`config.mk`:
```
export PLATFORM = ihp-sg13g2
export DESIGN_NAME = uart_rx_os16
export DESIGN_NICKNAME = d
export VERILOG_FILES = /design/src/rtl/uart_pkg.sv /design/src/rtl/uart_baud_tick.sv /design/src/rtl/uart_rx_os16.sv
export SDC_FILE = /design/constraint.sdc
export NUM_CORES = 1
export LEC_CHECK = 0
export ABC_AREA = 1
export ABC_CLOCK_PERIOD_IN_PS = 1390
export BUFFER_PORTS_ARGS = -buffer_cell sg13g2_buf_1
export CAP_MARGIN = 0
export CORE_MARGIN = 20
export CORE_UTILIZATION = 47
export CTS_CLUSTER_DIAMETER = 100
export CTS_CLUSTER_SIZE = 8
export DETAILED_ROUTE_END_ITERATION = 7
export PLACE_DENSITY = 0.71
export SYNTH_ARGS = -nofsm -noshare
export SYNTH_HDL_FRONTEND = slang
export SYNTH_SLANG_ARGS = --single-unit
```
`constraint.sdc`:
```
create_clock -name clk -period 1.39 [get_ports clk]
set_input_delay 0.0695 -clock clk [delete_from_list [all_inputs] [get_ports clk]]
set_output_delay 0.0695 -clock clk [all_outputs]
set_load 0.02 [all_outputs]
```
`src/rtl/uart_pkg.sv`:
```
// rtl/uart_pkg.sv - shared types, oversampling constants and majority vote for uart_rx_os16 (macro UART_RX_PARITY_EN)
package uart_pkg;

    localparam int OVERSAMPLE = 16;

    // Tick indices within a bit at which the line is sampled for the vote
    localparam logic [3:0] SMP_A    = 4'd7;
    localparam logic [3:0] SMP_B    = 4'd8;
    localparam logic [3:0] SMP_C    = 4'd9;
    localparam logic [3:0] SMP_LAST = 4'(OVERSAMPLE - 1);

    typedef enum logic [2:0] {
        ST_IDLE   = 3'd0,
        ST_START  = 3'd1,
        ST_DATA   = 3'd2,
`ifdef UART_RX_PARITY_EN
        ST_PARITY = 3'd3,
`endif
        ST_STOP   = 3'd4,
        ST_BREAK  = 3'd5
    } rx_state_e;

    function automatic logic maj3(input logic a, input logic b, input logic c);
        return (a & b) | (a & c) | (b & c);
    endfunction

endpackage

```
`src/rtl/uart_baud_tick.sv`:
```
// rtl/uart_baud_tick.sv - 16x oversampling tick generator with synchronous restart
module uart_baud_tick #(
    parameter int DIV = 1
) (
    input  logic clk,
    input  logic rst_n,
    input  logic restart_i,
    output logic tick_o
);

    localparam int CW = (DIV > 1) ? $clog2(DIV) : 1;

    logic [CW-1:0] cnt_q;
    logic [CW-1:0] cnt_d;
    logic          wrap;

    assign wrap   = (cnt_q == CW'(DIV - 1));
    assign tick_o = wrap & ~restart_i;

    // Divider next value: held at zero while restarting, wraps after DIV clocks
    always_comb begin
        cnt_d = cnt_q + 1'b1;
        if (restart_i || wrap) begin
            cnt_d = '0;
        end
    end

    // Divider register
    always_ff @(posedge clk or negedge rst_n) begin
        if (!rst_n) begin
            cnt_q <= '0;
        end else begin
            cnt_q <= cnt_d;
        end
    end

endmodule

```
`src/rtl/uart_rx_os16.sv`:
```
// rtl/uart_rx_os16.sv - 16x oversampled UART receiver, 8N1 or 8E1 with macro UART_RX_PARITY_EN
module uart_rx_os16
    import uart_pkg::*;
#(
    parameter int CLK_FREQ = 50000000,
    parameter int BAUD     = 9600
) (
    input  logic       clk,
    input  logic       rst_n,
    input  logic       i_rx,
    output logic [7:0] o_data,
    output logic       o_valid,
    output logic       o_frame_err,
    output logic       o_parity_err,
    output logic       o_busy
);

    localparam int DIV_RAW = CLK_FREQ / (BAUD * OVERSAMPLE);
    localparam int DIV     = (DIV_RAW < 1) ? 1 : DIV_RAW;

    rx_state_e  state_q, state_d;
    logic       sync1_q, sync2_q;
    logic       rx_last_q;
    logic [3:0] s_cnt_q;
    logic [2:0] bit_idx_q;
    logic [7:0] shift_q;
    logic [7:0] data_q;
    logic       smp_a_q, smp_b_q;
    logic       valid_q, ferr_q, perr_q;
    logic       valid_d, ferr_d, perr_d;
    logic       rx_s, tick, at_mid, at_end, maj, fall;
`ifdef UART_RX_PARITY_EN
    logic       par_q;
`endif

    uart_baud_tick #(.DIV(DIV)) u_tick (
        .clk       (clk),
        .rst_n     (rst_n),
        .restart_i (state_q == ST_IDLE),
        .tick_o    (tick)
    );

    assign rx_s   = sync2_q;
    assign at_mid = tick && (s_cnt_q == SMP_C);
    assign at_end = tick && (s_cnt_q == SMP_LAST);
    assign maj    = maj3(smp_a_q, smp_b_q, rx_s);
    // rx_last_q is forced high outside IDLE, so a line that fell while the
    // previous frame was finishing still looks like a fresh edge in IDLE.
    assign fall   = rx_last_q & ~rx_s;

    assign o_data       = data_q;
    assign o_valid      = valid_q;
    assign o_frame_err  = ferr_q;
    assign o_parity_err = perr_q;

    // FSM state register
    always_ff @(posedge clk or negedge rst_n) begin
        if (!rst_n) begin
            state_q <= ST_IDLE;
        end else begin
            state_q <= state_d;
        end
    end

    // FSM next-state: bit boundaries on tick 15, decisions on the tick-9 vote
    always_comb begin
        state_d = state_q;
        case (state_q)
            ST_IDLE:   if (fall) state_d = ST_START;
            ST_START: begin
                if (at_mid && maj) state_d = ST_IDLE;
                else if (at_end)   state_d = ST_DATA;
            end
            ST_DATA: begin
                if (at_end && (bit_idx_q == 3'd7)) begin
`ifdef UART_RX_PARITY_EN
                    state_d = ST_PARITY;
`else
                    state_d = ST_STOP;
`endif
                end
            end
`ifdef UART_RX_PARITY_EN
            ST_PARITY: if (at_end) state_d = ST_STOP;
`endif
            ST_STOP:   if (at_mid) state_d = maj ? ST_IDLE : ST_BREAK;
            ST_BREAK:  if (rx_s) state_d = ST_IDLE;
            default:   state_d = ST_IDLE;
        endcase
    end

    // FSM outputs: busy level and the end-of-frame strobes
    always_comb begin
        o_busy  = (state_q != ST_IDLE);
        valid_d = 1'b0;
        ferr_d  = 1'b0;
        perr_d  = 1'b0;
        if (state_q == ST_STOP && at_mid) begin
            valid_d = maj;
            ferr_d  = ~maj;
`ifdef UART_RX_PARITY_EN
            perr_d  = maj & (^{shift_q, par_q});
`endif
        end
    end

    // Synchronizer, sample counters, shift register and registered strobes
    always_ff @(posedge clk or negedge rst_n) begin
        if (!rst_n) begin
            sync1_q   <= 1'b1;
            sync2_q   <= 1'b1;
            rx_last_q <= 1'b1;
            s_cnt_q   <= '0;
            bit_idx_q <= '0;
            shift_q   <= '0;
            data_q    <= '0;
            smp_a_q   <= 1'b1;
            smp_b_q   <= 1'b1;
            valid_q   <= 1'b0;
            ferr_q    <= 1'b0;
            perr_q    <= 1'b0;
`ifdef UART_RX_PARITY_EN
            par_q     <= 1'b0;
`endif
        end else begin
            sync1_q   <= i_rx;
            sync2_q   <= sync1_q;
            rx_last_q <= (state_q == ST_IDLE) ? rx_s : 1'b1;
            valid_q   <= valid_d;
            ferr_q    <= ferr_d;
            perr_q    <= perr_d;
            if (state_q == ST_IDLE) begin
                s_cnt_q   <= '0;
                bit_idx_q <= '0;
            end else if (tick) begin
                s_cnt_q <= s_cnt_q + 1'b1;
            end
            if (tick && s_cnt_q == SMP_A) smp_a_q <= rx_s;
            if (tick && s_cnt_q == SMP_B) smp_b_q <= rx_s;
            if (state_q == ST_DATA && at_mid) shift_q <= {maj, shift_q[7:1]};
            if (state_q == ST_DATA && at_end) bit_idx_q <= bit_idx_q + 1'b1;
`ifdef UART_RX_PARITY_EN
            if (state_q == ST_PARITY && at_mid) par_q <= maj;
`endif
            if (valid_d) data_q <= shift_q;
        end
    end

endmodule

```
==> results of run 1 <==
-- cells in the final DEF, fill, tap and decap left out, drive strengths merged --
cell | synthesis | final
and3 | 3 | 3
a21oi | 5 | 5
tielo | 1 | 1
o21ai | 26 | 26
a221oi | 1 | 1
nor2 | 21 | 21
a21o | 2 | 2
dlygate4sd3 | 0 | 1
dfrbpq | 42 | 42
nor3 | 12 | 12
nand2 | 40 | 40
nand3 | 11 | 11
xor2 | 2 | 2
nand4 | 2 | 2
inv | 31 | 37
buf | 4 | 39
nand2b | 1 | 1
-- registers in the layout (all words and copies together), names as in the netlist --
register,flops
shift_q,8
smp_b_q,1
rx_s,1
smp_a_q,1
state_q,3
o_data,8
s_cnt_q,4
u_tick.cnt_q,9
o_valid,1
bit_idx_q,3
o_frame_err,1
rx_last_q,1
sync1_q,1
-- layout make-up --
class	count	area, sq um
repair buffers	31	234.1
fillers	363	2959
tie cells	1	7.258
clock buffers	9	130.6
multi-input cells	126	1114
flip-flops and latches	42	2058
clock inverters	6	32.66
inverters	31	170.6
-- synthesized netlist by cell type, types with 3 or more instances --
cell and n:
inv_1 30, nand3_1 11, a21oi_1 5, dfrbpq_1 42
o21ai_1 26, nor2_1 17, nand2_2 3, nor2_2 4
and3_1 3, nand2_1 37, nor3_1 11
-- metrics by stage --
step	setup WS, ps	hold slack, ps	util
2_1_floorplan	253.3	120.3	-
3_3_place_gp	179.1	177.2	0.5292
3_5_place_dp	144.2	180.8	0.5292
4_1_cts	127.8	140.2	0.5560
5_1_grt	2.779	139.5	0.5587
6_report	156.0	141.2	0.5587
-- power by group --
part / switching, mW / internal (mW) / total [mW]
Clock: 0.264 / 0.251 / 0.514
Sequential: 0.0495 / 1.76 / 1.81
Combinational: 0.268 / 0.128 / 0.395
Total: 0.581 / 2.14 / 2.72
-- logic make-up (layout without fill, tap and decap cells) --
logic type	after synthesis	after routing	share of synthesized area
other	1	1	0.002140
AND/OR/NAND/NOR	90	90	0.2220
AO/OA/AOI/OAI	34	34	0.09470
flip-flops	42	42	0.6067
buffers and inverters	35	77	0.06581
XOR/XNOR	2	2	0.008561
-- layer usage --
layer | wire [um] | up-vias | GRT usage
Metal1 | - | 768 | -
Metal2 | 2574 | 598 | 0.1185
Metal3 | 2084 | 26 | 0.07485
Metal4 | 84 | 0 | 0
Metal5 | 0 | - | 0
-- final timing paths --
kind / startpoint / to / cells past startpoint
hold reg to reg: sync1_q / rx_s / 0
setup / recovery: u_tick.cnt_q[6] / state_q[0] / 10
max in group asynchronous: rst_n / o_data[4] / 3
hold / removal: rst_n / u_tick.cnt_q[6] / 1
setup reg to reg: u_tick.cnt_q[6] / state_q[0] / 10
min in group clk: sync1_q / rx_s / 0
-- what timing repair did --
item                                    4_1_cts  5_1_grt
endpoints found under the setup margin        0       11
resized for setup                             0        3
setup buffers                                 0        1
hold buffers                                  1        0
hold endpoints to repair                      1        0
-- worst register-to-register path, stage delays in order (launching register included) --
cell	delay (ps)
dfrbpq_1	200
inv_2	40
nor2_2	40
nand3_1	140
nor3_2	140
buf_1	170
nand3_1	120
nand2_1	120
nand2_2	80
nand2_1	40
nand2_1	40
==> out/metrics.csv, run 1 <==
stage,metric,value,unit
timing,relative slew slack,0.8604,
finish,antenna cells,0,
placement,GPL Wtd Cong,0.4733,
logic_synthesis,Post-Synthesis Cells,204,
logic_synthesis,warning count from the yosys run,1,
worst_setup_path,critical path type,flip-flop to flip-flop,
timing,Fmax,810.4,MHz
floorplan,core area,6706,sq um
finish,share of cells above drive strength 1,0.08537,
drt,DRT iter0 DRCs,68,
finish,"Design Area, Final",3747,sq um
clock_network,clk buf depth,2,
global_route,first-pass GRT wire length,8.251,mm
worst_setup_path,worst-path cell chain,inv_2 > nor2_2 > nand3_1 > nor3_2 > buf_1 > nand3_1 > nand2_1 > nand2_2 > nand2_1 > nand2_1,
logic_synthesis,post-synthesis register bit count,42,
global_route,antenna violations before repair,0,
worst_setup_path,R2R Setup Slk,160,ps
worst_setup_path,CP arrival,1340,ps
timing,"Hold Vio Cnt, Final",0,
floorplan,initial core utilization,0.5057,
power_and_ir_drop,maximum VDD drop,0.004761,V
logic_synthesis,Mapped Nets,207,
power_and_ir_drop,cell area power density,725.3,nW/um^2
clock_network,Worst-Skew Late Latency,220,ps
worst_hold_path,worst hold path class,primary input to asynchronous set/reset pin,
clock_network,CTS tree,done,
drt,WL final,4.743,mm
floorplan,Die X,124.9,um
timing,RSZ-0062 raised after global routing,false,
worst_setup_path,slowest cell delay on critical path,200,ps
finish,Final Non-Filler Cells,246,
drt,total number of vias,1392,
drt,drt pass-1 iters,4,
drt,DRC viols,0,
drt,via/cell ratio,5.659,
placement,# placed instances,229,
clock_network,H-tree Lvls,3,
timing,Final setup viols,0,
timing,max-fanout violation count,0,
global_route,vias in the first global route,1452,
logic_synthesis,sequential share of the synthesized area,0.6067,
clock_network,cts bufs inserted,9,
clock_network,CTS root buffer,buf_4,
drt,final antenna-violating net count,0,
logic_synthesis,synth top area cells,"dfrbpq_1 61%, nand2_1 7.9%, o21ai_1 7.0%",
global_route,All-Layer GR Usage,0.04700,
floorplan,Die H,124.9,um
worst_setup_path,worst endpoint required time,1500,ps
worst_setup_path,slowest CP cell,dfrbpq_1,
placement,area post-placement,3549,sq um
timing,Slew Limit Fails,0,
power_and_ir_drop,Leak,200.1,nW
drt,post-DR wirelength/cell,19.28,um
worst_setup_path,crit end category,flip-flop,
logic_synthesis,post-synth top area cell,dfrbpq_1,
logic_synthesis,Synth top area share,0.6067,
floorplan,I/O pin cnt,15,
timing,setup TNS,0,ps
global_route,total gr overflow,0,
power_and_ir_drop,Pwr Total,2.718,mW
floorplan,Tap Cells,0,
floorplan,Rows,21,
worst_setup_path,Startpoint Class,flip-flop,
timing,fin crit share,0.8877,
flow_run,max_cap viols,0,
clock_network,CTS Sinks,42,
logic_synthesis,Syn Area/Cell,16.62,sq um
finish,final net count,245,
global_route,largest net degree at the start of global routing,9,
timing,Worst Max-Slew Pin Slew,350.1,ps
worst_setup_path,Worst Path Max Fanout,6,
logic_synthesis,Mapped Area,3391,sq um
worst_setup_path,CP top delay family,simple AND/OR/NAND/NOR gates,
clock_network,clk slew on worst S/H paths,40,ps
timing,min Tclk post-route,1234,ps
placement,dpl hpwl,3.563,mm
outcome,run status,"finished, final reports clean",
logic_synthesis,predominant post-synthesis flop cell,dfrbpq_1,
floorplan,die area,15610,sq um
timing,skew final,3.580,ps
worst_setup_path,Buf/Inv on CP,2,
worst_setup_path,most repeated library cell on the critical path,nand2_1,
finish,Area growth syn-to-layout,10.49,%
placement,Buffers on Ports,13,
logic_synthesis,Synth cell types,22,
No activity file was read; power rests on OpenSTA's default activity.
==> run 2, diff against run 1 <==
==> constraint.sdc (replaced) <==
create_clock -name clk -period 1.39 [get_ports clk]
set_input_delay 0.139 -clock clk [delete_from_list [all_inputs] [get_ports clk]]
set_output_delay 0.139 -clock clk [all_outputs]
set_load 0.02 [all_outputs]
==> run 2 against run 1 <==
Design area decreased by 1.0%. Worst setup slack worse by 13 ps. Sequential cell count stayed put. Final cell count fell by 1.2%. Clock power up 2%. Sequential power hardly changed. Die area unchanged. First-iteration DRC count decreased by 49%. Register-to-register slack about the same.
==> out/metrics.csv, run 2 (same netlist as run 1, synthesis figures left out) <==
stage,metric,value,unit
global_route,antenna violations before repair,0,
drt,Metal3 Wirelength,1.992,mm
finish,Filler cells,374,
clock_network,clk slew on worst S/H paths,40,ps
timing,RSZ-0062 raised after global routing,false,
worst_setup_path,CP arrival,1350,ps
finish,Area growth syn-to-layout,9.363,%
clock_network,CTS Sinks,42,
timing,Worst Max-Slew Pin Slew,273.0,ps
worst_setup_path,worst r2r dst,bit_idx_q[1],
worst_setup_path,Worst Reg-to-Reg Cells,7,
drt,WL final,4.615,mm
finish,share of cells above drive strength 1,0.08230,
power_and_ir_drop,Pwr Total,2.721,mW
outcome,run status,"finished, final reports clean",
drt,DRT iter0 DRCs,35,
drt,via/cell ratio,5.613,
timing,Slew Limit Fails,0,
power_and_ir_drop,Gate power share,0.145,
timing,relative slew slack,0.8911,
floorplan,core area,6706,sq um
worst_setup_path,crit path capture,bit_idx_q[1],
power_and_ir_drop,Sequential Power Share,0.663,
placement,GPL Wtd Cong,0.4719,
finish,Largest register FFs,9,
timing,fin crit share,0.8972,
floorplan,I/O pin cnt,15,
power_and_ir_drop,cell-internal power,2.128,mW
global_route,first-pass GRT wire length,7.790,mm
power_and_ir_drop,Clk pwr share,0.192,
worst_setup_path,R2R Path Start,u_tick.cnt_q[0],
clock_network,H-tree Lvls,3,
global_route,All-Layer GR Usage,0.04473,
finish,final net count,242,
clock_network,clk buf depth,2,
worst_setup_path,Worst Path Max Fanout,6,
drt,wl on Metal2,2.533,mm
clock_network,post-CTS setup buffer count,0,
drt,Metal4 wire len,88,um
floorplan,die area,15610,sq um
timing,"Hold Vio Cnt, Final",0,
flow_run,max_cap viols,0,
floorplan,Tap Cells,0,
finish,Biggest register,u_tick.cnt_q,
placement,Buffers on Ports,13,
floorplan,Die H,124.9,um
worst_setup_path,Worst Setup SP,u_tick.cnt_q[0],
worst_setup_path,R2R Setup Slk,140,ps
worst_setup_path,Startpoint Class,flip-flop,
power_and_ir_drop,Sw Ratio,0.2176,
worst_setup_path,worst endpoint required time,1500,ps
clock_network,hold buffer count at cts,0,
timing,Fmax,801.9,MHz
global_route,total gr overflow,0,
drt,drt pass-1 iters,4,
power_and_ir_drop,P_sw,0.5919,mW
placement,dpl hpwl,3.551,mm
power_and_ir_drop,cell area power density,733.6,nW/um^2
power_and_ir_drop,Leak,200.6,nW
finish,"most common cell after layout, fill and taps aside",dfrbpq_1,
clock_network,Resize count post-CTS,0,
finish,antenna cells,0,
floorplan,Rows,21,
drt,final antenna-violating net count,0,
drt,DRC viols,0,
floorplan,initial core utilization,0.5057,
power_and_ir_drop,maximum VDD drop,0.004070,V
finish,most frequent cells in the layout,"42 x dfrbpq_1, 37 x nand2_1, 36 x inv_1",
floorplan,Die X,124.9,um
timing,setup TNS,0,ps
drt,total number of vias,1364,
timing,skew final,7.394,ps
worst_setup_path,crit end category,flip-flop,
timing,Final setup viols,0,
clock_network,Worst-Skew Late Latency,230,ps
clock_network,CTS tree,done,
global_route,vias in the first global route,1425,
clock_network,CTS root buffer,buf_4,
clock_network,cts bufs inserted,9,
worst_setup_path,critical path type,flip-flop to flip-flop,
timing,min Tclk post-route,1247,ps
timing,max-fanout violation count,0,
global_route,largest net degree at the start of global routing,9,
drt,post-DR wirelength/cell,18.99,um
worst_hold_path,worst hold path class,primary input to flip-flop,
[run 2: changes by cell type in the layout (fill, tap and decap cells not counted)]
cell	before	now
dlygate4sd3_1	1	0
nor2_1	15	17
buf_2	0	2
nor2_2	6	4
nand2_1	36	37
nand2_2	4	3
buf_1	30	26
[run 2: worst min path at each step]
stage             from      end  slack (ps)  depth (start not counted)
6_report          i_rx  sync1_q          20                          2
5_1_grt           i_rx  sync1_q           9                          2
3_3_place_gp   sync1_q     rx_s         180                          0
4_1_cts           i_rx  sync1_q           7                          2
3_5_place_dp   sync1_q     rx_s         190                          0
2_1_floorplan  sync1_q     rx_s         180                          0
[run 2: critical path, stage by stage (launching register included)]
cell and delay (ps):
dfrbpq_1 200, nor2_2 70, nand3_1 150, nor3_2 140, buf_2 140, nand3_1 110, o21ai_1 220, o21ai_1 90
[run 2: per-layer routing]
metal / up-vias / track usage / share of wire
Metal4: 2 / 0.001500 / 0.019
Metal3: 12 / 0.06986 / 0.43
Metal2: 587 / 0.1131 / 0.55
Metal1: 763 / - / -
Metal5: - / 0 / 0
[run 2: power by group through the flow]
| stage | clock network (mW) | logic [mW] | registers, mW |
|---|---|---|---|
| after floorplan | 0 | 0.278 | 1.81 |
| after global placement | 0 | 0.392 | 1.82 |
| after detailed placement | 0 | 0.390 | 1.83 |
| after CTS | 0.534 | 0.398 | 1.80 |
| after global routing | 0.572 | 0.456 | 1.81 |
| final | 0.522 | 0.395 | 1.80 |
[run 2: metrics by stage]
step           utilization  cell area, sq um  setup WS, ps  hold WS [ps]  cells
2_1_floorplan            -              3391         253.3         183.6    204
3_3_place_gp        0.5281              3542         111.8         184.4    228
3_5_place_dp        0.5281              3542         114.7         186.2    228
4_1_cts             0.5525              3705         107.7         7.154    243
5_1_grt             0.5530              3709         4.299         8.855    243
6_report            0.5530              3709         142.9         16.40    243
[run 2: layout make-up]
type / instances / area [sq um] / share of cell area
Sequential cell: 42 / 2058 / 0.5548
Multi-Input combinational cell: 126 / 1103 / 0.2975
Timing Repair Buffer: 28 / 206.8 / 0.05577
Inverter: 31 / 170.6 / 0.04599
Clock buffer: 9 / 130.6 / 0.03523
Clock inverter: 6 / 32.66 / 0.008806
Tie cell: 1 / 7.258 / 0.001957
==> run 3, diff against run 2 <==
--- a/config.mk
+++ b/config.mk
@@ -10,11 +10,11 @@
 export BUFFER_PORTS_ARGS = -buffer_cell sg13g2_buf_1
 export CAP_MARGIN = 0
 export CORE_MARGIN = 20
-export CORE_UTILIZATION = 47
+export CORE_UTILIZATION = 40
 export CTS_CLUSTER_DIAMETER = 100
 export CTS_CLUSTER_SIZE = 8
 export DETAILED_ROUTE_END_ITERATION = 7
-export PLACE_DENSITY = 0.71
+export PLACE_DENSITY = 0.63
 export SYNTH_ARGS = -nofsm -noshare
 export SYNTH_HDL_FRONTEND = slang
 export SYNTH_SLANG_ARGS = --single-unit
==> run 3 against run 2 <==
Total power is 1.2% higher. First-iteration DRC count is 31% higher. Critical path type unchanged. Fmax is 4.2% lower. Critical endpoint is now shift_q[4]. Wire length is 8.4% higher. Clock power is 1% higher. Design area is 1.7% higher.
==> out/metrics.csv, run 3 (same netlist as run 1, synthesis figures left out) <==
stage,metric,value,unit
outcome,run status,"finished, final reports clean",
finish,share of cells above drive strength 1,0.09237,
clock_network,clk buf depth,2,
timing,fin crit share,0.9368,
timing,final setup margin,87.87,ps
global_route,largest net degree at the start of global routing,9,
clock_network,Worst-Skew Late Latency,230,ps
floorplan,die area,17440,sq um
worst_hold_path,worst hold path class,flip-flop to flip-flop,
timing,"Hold Vio Cnt, Final",0,
finish,Final Non-Filler Cells,249,
global_route,antenna violations before repair,0,
drt,final antenna-violating net count,0,
worst_setup_path,worst endpoint required time,1490,ps
drt,DRC viols,0,
timing,Slew Limit Fails,0,
placement,dpl hpwl,3.823,mm
finish,Biggest register,u_tick.cnt_q,
timing,relative slew slack,0.8931,
global_route,vias in the first global route,1477,
clock_network,CTS tree,done,
drt,Metal4 wire len,116,um
worst_setup_path,Worst Path Max Fanout,8,
floorplan,initial core utilization,0.4254,
timing,Final setup viols,0,
placement,Buffers on Ports,13,
timing,skew final,6.572,ps
clock_network,clk slew on worst S/H paths,50,ps
clock_network,CTS root buffer,buf_4,
floorplan,core area,7971,sq um
timing,setup TNS,0,ps
placement,dpl ws,94.37,ps
finish,Area growth syn-to-layout,11.18,%
worst_setup_path,Startpoint Class,flip-flop,
clock_network,cts bufs inserted,9,
timing,Worst Max-Slew Pin Slew,268.1,ps
floorplan,Tap Cells,0,
power_and_ir_drop,maximum VDD drop,0.003590,V
drt,drt pass-1 iters,4,
clock_network,H-tree Lvls,3,
clock_network,CTS Sinks,42,
worst_setup_path,crit end category,flip-flop,
placement,# placed instances,231,
finish,"most common cell after layout, fill and taps aside",dfrbpq_1,
finish,antenna cells,0,
power_and_ir_drop,Leak,273.8,nW
timing,max-fanout violation count,0,
worst_setup_path,CP arrival,1400,ps
drt,DRT iter0 DRCs,46,
global_route,first-pass GRT wire length,8.424,mm
worst_setup_path,critical path type,flip-flop to flip-flop,
floorplan,I/O pin cnt,15,
finish,final net count,248,
flow_run,max_cap viols,0,
drt,Metal3 Wirelength,2.248,mm
floorplan,Rows,23,
global_route,total gr overflow,0,
floorplan,Die X,132.1,um
drt,wl on Metal2,2.637,mm
timing,Fmax,768.0,MHz
finish,Largest register FFs,9,
global_route,All-Layer GR Usage,0.04384,
drt,via/cell ratio,5.659,
drt,post-DR wirelength/cell,20.08,um
floorplan,Die H,132.1,um
power_and_ir_drop,Pwr Total,2.752,mW
drt,total number of vias,1409,
timing,min Tclk post-route,1302,ps
drt,WL final,5.001,mm
drt,top sig layer,Metal4,
placement,GPL Wtd Cong,0.4703,
power_and_ir_drop,cell area power density,730.0,nW/um^2
finish,most frequent cells in the layout,"42 x dfrbpq_1, 37 x nand2_1, 36 x inv_1",
==> run 3: cell count changes in the layout (fill, tap and decap cells not counted), sizes merged <==
cell / before / now
buf: 37 / 42
dlygate4sd3: 0 / 1
==> run 3: repair_timing <==
action                     CTS  global route
hold endpoints to repair     0             1
setup endpoints to repair    0            11
hold buffers                 0             1
resized for setup            0             2
setup buffers                0             2
==> run 3: area by class of cell <==
cell class	count	area, sq um
fill	483	4200
sequential	42	2058
multi-input combinational	126	1110
timing repair buffer	34	261.3
inverter	31	170.6
clock buffer	9	130.6
clock inverter	6	32.66
tie	1	7.258
==> run 3: path summary, 6_finish.rpt <==
kind,slack [ps],endpoint,startpoint,depth (start not counted)
min reg2reg,200,rx_s,sync1_q,0
min in group asynchronous,230,u_tick.cnt_q[1],rst_n,1
min,200,rx_s,sync1_q,0
max,90,shift_q[4],u_tick.cnt_q[6],10
max in group asynchronous,810,bit_idx_q[2],rst_n,3
max reg2reg,90,shift_q[4],u_tick.cnt_q[6],10
==> run 3: power breakdown <==
group,switching (mW),internal (mW)
logic,0.290,0.135
registers,0.0412,1.76
clock network,0.277,0.251
==> run 3: stage by stage <==
step / instance area, sq um / util / hold slack, ps
final: 3770 / 0.4730 / 195.4
after global routing: 3770 / 0.4730 / 199.8
after CTS: 3732 / 0.4682 / 3.406
after detailed placement: 3569 / 0.4478 / 184.2
after global placement: 3569 / 0.4478 / 184.7
after floorplan: 3391 / - / 183.6
==> run 3: metal layers <==
layer / track usage / vias up
Metal1: - / 771
Metal2: 0.1115 / 621
Metal3: 0.06919 / 17
Metal4: 0 / 0
Metal5: 0 / -
==> run 3: critical path, cell delays in order, from the launching register on <==
cell and delay (ps):
dfrbpq_1 200, inv_2 40, nor2_2 50, nand3_1 150, nor3_2 170, buf_1 110, nand2_2 70, nor2_2 130
buf_2 150, nand2_1 60, o21ai_1 40
